`src/rtl/gcd_pkg.sv`:
```
// gcd_pkg
// Shared encodings for the GCD controller and the subtraction datapath.
//   - compare codes returned by the datapath (CMP_*)
//   - edit_num codes driven to the datapath (EDIT_*)
//   - controller FSM state encoding (state_t)
package gcd_pkg;

  localparam logic [1:0] CMP_NONE = 2'd0;  // no result yet, or an operand is zero
  localparam logic [1:0] CMP_EQ   = 2'd1;  // a == b
  localparam logic [1:0] CMP_AGT  = 2'd2;  // a >  b
  localparam logic [1:0] CMP_BGT  = 2'd3;  // a <  b

  localparam logic [1:0] EDIT_NONE = 2'd0;  // hold operands
  localparam logic [1:0] EDIT_A    = 2'd1;  // a <= a - b
  localparam logic [1:0] EDIT_B    = 2'd2;  // b <= b - a

  typedef enum logic [2:0] {
    IDLE    = 3'd0,
    LOAD    = 3'd1,
    SETTLE  = 3'd2,
    EVAL    = 3'd3,
    CAPTURE = 3'd4,
    DONE    = 3'd5
  } state_t;

endpackage

```
`src/rtl/gcd_controller.sv`:
```
// gcd_controller
// Control FSM for the subtraction-based GCD datapath. A job is accepted on
// req while idle, the operands are loaded into the datapath, one subtract is
// issued per valid compare result, and the final datapath output is
// registered as the result. A step counter aborts runaway jobs at MAX_ITER.
//
// Ports
//   clk, rst_n          clock and synchronous active-low reset
//   req, op_a, op_b     job request and operands (sampled only in IDLE)
//   busy, done          busy from LOAD through DONE; done is a 1-cycle pulse
//   result, err, steps  job outcome, held until the next acceptance
//   dp_a, dp_b          registered operands toward the datapath
//   dp_start, edit_num, get_res   datapath controls (decoded from state)
//   compare, dp_out     registered datapath status and output
module gcd_controller
  import gcd_pkg::*;
#(
  parameter int WIDTH    = 10,
  parameter int MAX_ITER = 1023,
  parameter int CNT_W    = 10
) (
  input  logic             clk,
  input  logic             rst_n,
  input  logic             req,
  input  logic [WIDTH-1:0] op_a,
  input  logic [WIDTH-1:0] op_b,
  output logic             busy,
  output logic             done,
  output logic [WIDTH-1:0] result,
  output logic             err,
  output logic [CNT_W-1:0] steps,
  output logic [WIDTH-1:0] dp_a,
  output logic [WIDTH-1:0] dp_b,
  output logic             dp_start,
  output logic [1:0]       edit_num,
  output logic             get_res,
  input  logic [1:0]       compare,
  input  logic [WIDTH-1:0] dp_out
);

  localparam logic [CNT_W-1:0] MAX_CNT = CNT_W'(MAX_ITER);

  state_t state_q;
  state_t state_d;

  logic subtract;   // compare says the operands still differ
  logic at_limit;   // step budget exhausted

  assign subtract = (compare == CMP_AGT) || (compare == CMP_BGT);
  assign at_limit = (steps == MAX_CNT);

  // State register plus the job registers written on specific transitions.
  always_ff @(posedge clk) begin
    if (!rst_n) begin
      state_q <= IDLE;
      result  <= '0;
      err     <= 1'b0;
      steps   <= '0;
      dp_a    <= '0;
      dp_b    <= '0;
    end else begin
      state_q <= state_d;
      case (state_q)
        IDLE: begin
          if (req) begin
            dp_a  <= op_a;
            dp_b  <= op_b;
            steps <= '0;
            err   <= 1'b0;
          end
        end
        EVAL: begin
          // The limit is tested before incrementing, so steps never wraps.
          if (subtract) begin
            if (at_limit) begin
              err <= 1'b1;
            end else begin
              steps <= steps + 1'b1;
            end
          end
        end
        CAPTURE: begin
          // An aborted job also passes through CAPTURE so that done always
          // lands at the same offset after the last subtract; its result is 0.
          result <= err ? '0 : dp_out;
        end
        default: ;
      endcase
    end
  end

  // Next state and datapath controls, decoded purely from state and compare.
  always_comb begin
    state_d  = state_q;
    busy     = 1'b1;
    done     = 1'b0;
    dp_start = 1'b0;
    edit_num = EDIT_NONE;
    get_res  = 1'b0;
    case (state_q)
      IDLE: begin
        busy = 1'b0;
        if (req) state_d = LOAD;
      end
      LOAD: begin
        dp_start = 1'b1;
        state_d  = SETTLE;
      end
      SETTLE: begin
        // compare still reflects the operands from before the last edit.
        state_d = EVAL;
      end
      EVAL: begin
        case (compare)
          CMP_EQ: begin
            get_res = 1'b1;
            state_d = CAPTURE;
          end
          CMP_NONE: begin
            // An operand is zero: dp_out already holds max(a, b).
            state_d = CAPTURE;
          end
          default: begin
            if (at_limit) begin
              state_d = CAPTURE;
            end else begin
              edit_num = (compare == CMP_AGT) ? EDIT_A : EDIT_B;
              state_d  = SETTLE;
            end
          end
        endcase
      end
      CAPTURE: begin
        state_d = DONE;
      end
      DONE: begin
        done    = 1'b1;
        state_d = IDLE;
      end
      default: begin
        state_d = IDLE;
      end
    endcase
  end

endmodule

```
`config.mk`:
```
export PLATFORM = ihp-sg13g2
export DESIGN_NAME = gcd_controller
export DESIGN_NICKNAME = d
export VERILOG_FILES = /design/src/rtl/gcd_pkg.sv /design/src/rtl/gcd_controller.sv
export SDC_FILE = /design/constraint.sdc
export NUM_CORES = 1
export LEC_CHECK = 0
export ABC_AREA = 1
export BUFFER_PORTS_ARGS = -buffer_cell sg13g2_buf_2
export CORE_ASPECT_RATIO = 0.6
export CORE_MARGIN = 20
export CORE_UTILIZATION = 51
export CTS_CLUSTER_SIZE = 8
export DETAILED_ROUTE_END_ITERATION = 10
export GPL_TIMING_DRIVEN = 0
export PLACE_DENSITY = 0.82
export SYNTH_ARGS = -nofsm -noshare
export SYNTH_HDL_FRONTEND = slang
export SYNTH_SLANG_ARGS = --single-unit
```
`constraint.sdc`:
```
create_clock -name clk -period 1.55 [get_ports clk]
set_clock_uncertainty 0.15 [all_clocks]
set_input_delay 0 -clock clk [delete_from_list [all_inputs] [get_ports clk]]
set_output_delay 0 -clock clk [all_outputs]
set_load 0.05 [all_outputs]
```
Yosys cells after proc, flatten, opt, wreduce, memory -nomap -nowiden
Index checks and enable logic that the tools add are counted.
Word-level totals
  memories kept: 0
  bits in latches: 0
  RAM bits: 0
  bits in registers: 44
  ROM bits: 0
Operators by class
  reduce and logical (&&, ||, !) cells: 8
  bitwise logic cells: 0
  $mul: 0
  add/sub/neg operators: 1
  div/mod/pow operators: 0
  shifts and indexed selects: 0
  $lt $le $gt $ge: 0
  eq/ne operators: 13
  muxes and demuxes: 22
Operators by type and width (count)
  two-way mux 10 bit: 4
  case mux 10 bit (2 select lines): 1
  case mux 3 bit (5 select lines): 1
  adder 10 x 1 -> 10 bit (second input constant): 1
  == test 10 bit (second input constant): 1
  two-way mux 3 bit: 3
  two-way mux 1 bit: 8
  two-way mux 2 bit: 4
  inequality test 2 bit (second input constant): 4
  AND reduction 4 bit: 2
  == test 3 x 2 -> 1 bit (second input constant): 2
  == test 3 bit (second input constant): 2
  == test 2 bit (second input constant): 2
  == test 3 x 1 -> 1 bit (second input constant): 1
  logical NOT 3 bit: 1
  == test 2 x 1 -> 1 bit (second input constant): 1
  logical NOT 2 bit: 1
  case mux 1 bit (2 select lines): 1
  AND reduction 2 bit: 1
  nonzero test 2 bit: 1
  OR reduction 2 bit: 1
  logical OR 1 bit: 1

Logic depth before layout (Yosys ltp)
  word-level depth: 5
  depth in mapped cells: 11
  mapped depth without buffers: 10

Worst setup path after synthesis
OpenSTA, ideal clock, no wires.
  path kind: reg2reg
  start: register steps[1]
  end: register steps[1]
  data arrival time: 1.241 ns
  required time: 1.279 ns
  setup time: 0.121 ns
  setup slack: 0.038 ns
  cell stages (with the launch flop): 10
  cell sequence: dfrbpq_1 -> nand2_2 -> nor3_2 -> nand4_1 -> nor3_2 -> nand3_1 -> buf_4 -> nand3_1 -> nand2_1 -> nor2_1
Between the ends
  cells in the longest elaborated chain, start to end: 4
RTL lines
  start, declared: RTL line gcd_controller.sv:31  | output logic [CNT_W-1:0] steps,
  start signal, assigned: RTL line gcd_controller.sv:78  | steps <= steps + 1'b1;
  adder 10 x 1 -> 10 bit: RTL line gcd_controller.sv:78
  two-way mux 10 bit: RTL line gcd_controller.sv:75  | if (at_limit) begin
  two-way mux 10 bit: RTL line gcd_controller.sv:74  | if (subtract) begin
  case mux 10 bit (2 select lines): RTL line gcd_controller.sv:63  | case (state_q)
Parallel ways exist; a longest one is shown, timed or not. The select of a mux whose other input is x is not followed.
A chain may end at the register's enable or synchronous reset.

Worst setup path after layout
  start: register state_q[1]
  end: register dp_a[9]
Between the ends
  cells in the longest elaborated chain, start to end: 2
RTL lines
  start, declared: RTL line gcd_controller.sv:43  | state_t state_q;
  start signal, assigned: RTL line gcd_controller.sv:62  | state_q <= state_d;
  logical NOT 3 bit: RTL line gcd_controller.sv:63
  AND reduction 2 bit (no source line)
  end signal, assigned: RTL line gcd_controller.sv:66  | dp_a <= op_a;
  end, declared: RTL line gcd_controller.sv:32  | output logic [WIDTH-1:0] dp_a,
No other way between the ends.

==> reports/results.ini <==
[status]
outcome=finished, final reports clean

[global_routing]
grt_usage=0.0817
grt-ovfl-total=0
grt_pass1_vias=2371
grt_max_degree=9
grt_pass1_wl_um=15100
antenna_found_initial=0

[die]
die_w_um=153
io_pins=82
start_util=0.538
taps=0
die_y_um=108
core.rowCount=17
die_area_sq_um=16400
core-area_sq_um=7220

[layout]
area_delta_synth_final_pct=52.5
drive_above_1_share=0.267
final-seq-area_sq_um=2160
layout_common_cells=buf_2, tiehi, a21oi_1
multi_input_area_sq_um=1380
final_cell_area_sq_um=5920
fillers=293
nNetsFinal=490
final_common_cell=buf_2
diodes=0

[detailed_routing]
vias=2302
wire_per_inst_um=21.3
drc_errors=0
viasPerCell=5.04
drt_wl_total_um=9730
dr.pass1.iters=4
drtAntennaViolNets=0
drtIter0Drc=105

[worst_setup_path]
critPathCaptureType=flip-flop
critPathArrivalTime_ns=1.40
slowest_stage=dlygate4sd3_1
critPathMaxFanout=5
critPathKind=reg -> reg
max_stage_delay_ns=0.39
worstPathCellList=nor2_2 -> nand2_2 -> nor2_2 -> buf_1 -> buf_1 -> a21oi_1 -> dlygate4sd3_1
reg2reg_slack_ns=0.11
reg2reg_to=dp_a[9]
r2r_start=state_q[1]
critPathLaunchType=flip-flop
crit_start=state_q[1]
cp-endpoint=dp_a[9]
path_buf_inv=3
crit_family=buffers and inverters
crit_cells=7
required_ns=1.50
ff2ff_path_depth=7

[sta]
fin_crit_sh=0.930
worst_pin_slew_ns=0.202
drv_fanout=0
setup_viol=0
fmax_ghz=0.693
min_period_ns=1.44
hold_viol=0
slew_headroom=0.919
drv_slew=0
setup_ws_ns=0.108

[placed_design]
port-buffer-count=81
dp_hpwl_um=6950
dpl_cell_area_sq_um=5030
pre_cts_slack_ns=-0.150
place.gp.congestion=0.524

[synthesis]
ys_types=18
synth.top_cells.by_area=dfrbpq_1, a21oi_1, inv_1
synth_top_area_frac=0.555
yosys_register_bits=44
synth_largest_area_cell=dfrbpq_1
yosysWarnings=1
synth-seq-area-share=0.555
synth_cells=257
synth_area_per_cell_sq_um=15.1
synth_area_sq_um=3880

[min_path]
hp-class=in -> out
worstHoldPathCells=3

[power_and_ir_drop]
p_per_area_nw_per_um2=447
p_total_mw=2.65
vdd_drop_max_v=0.00407
p_leak_nw=126

[clocking]
cts_tree=built
cts_sinks=44
clkSlewWorstSetupHoldPaths_ns=0.04
insertion_delay_ns=0.22
numCtsBuffers=9
cts_max_path_buffers=2
h-tree-depth=3
clockRootBuffer=buf_4

[flow_run]
cap_viol_max_count=0

-- sequential cells by signal, indices dropped and copies added, names as in the netlist --
register  cells
result       10
steps        10
dp_a         10
err           1
dp_b         10
state_q       3
-- stage by stage --
stage,util,hold slack [ns],TNS [ns],std cells
floorplan,-,-0.0513,0,300
global placement,0.683,0.0135,0,381
detailed placement,0.696,0.0184,-1.26,394
CTS,0.807,0.0727,0,448
global route,0.821,0.0786,-0.00971,457
finish,0.821,0.0700,0,457
-- Yosys cell counts --
master     n
dfrbpq_1  44
a21oi_1   43
inv_1     42
nand2_1   26
o21ai_1   23
nand3_1   22
nor2_1    20
nor3_1    10
buf_1      7
nand2_2    6
buf_4      3
inv_2      3
nor3_2     3
buf_2      1
nand2b_1   1
nand4_1    1
nor2_2     1
tiehi      1
-- layer usage --
metal   vias up  global-route usage  wire length, um  part of all wire
Metal3       55               0.125             4090              0.42
Metal4        0                   0              212             0.022
Metal2     1021               0.217             5420              0.56
Metal1     1226                   -                -                 -
Metal5        -                   0                0                 0
-- worst min-delay path: cells and delay by family --
kind                   cells  cell delay (ns)
buffers and inverters      2             0.19
AND/OR/NAND/NOR            1             0.03
-- timing repair --
item | CTS | global route
endpoints found under the hold margin | 35 | 0
hold buffers | 37 | 0
setup endpoints to repair | 14 | 16
pin swaps | 4 | 8
gates resized for setup | 5 | 12
setup buffers | 4 | 9
-- area by class of cell --
| type | instances | area share |
|---|---|---|
| flip-flops and latches | 44 | 0.366 |
| repair buffers | 144 | 0.261 |
| multi-input cells | 156 | 0.232 |
| tie cells | 44 | 0.0539 |
| inverters | 45 | 0.0441 |
| clock buffers | 9 | 0.0221 |
| plain buffers | 11 | 0.0175 |
| clock inverters | 4 | 0.00368 |
-- worst min-delay path by stage --
stage                from     endpoint  slack, ns
6_report       compare[0]  edit_num[0]       0.07
5_1_grt        compare[0]  edit_num[0]       0.08
4_1_cts        compare[0]  edit_num[0]       0.07
3_5_place_dp      op_b[4]      dp_b[4]       0.02
3_3_place_gp      op_a[6]      dp_a[6]       0.01
2_1_floorplan     op_a[5]      dp_a[5]      -0.05
-- cell families (layout without fill, tap and decap cells) --
logic type / Yosys count / in the layout / share of synthesized area
AOI/OAI and AO/OA: 66 / 66 / 0.154
buffers and inverters: 56 / 213 / 0.0911
DFF: 44 / 44 / 0.555
and+or+nand+nor: 90 / 90 / 0.198
other: 1 / 44 / 0.00187
-- where the power goes --
group,switching (mW),internal [mW]
clock,0.243,0.221
combinational,0.321,0.187
sequential,0.0348,1.64
total,0.599,2.05
(Power assumes the default switching activity.)
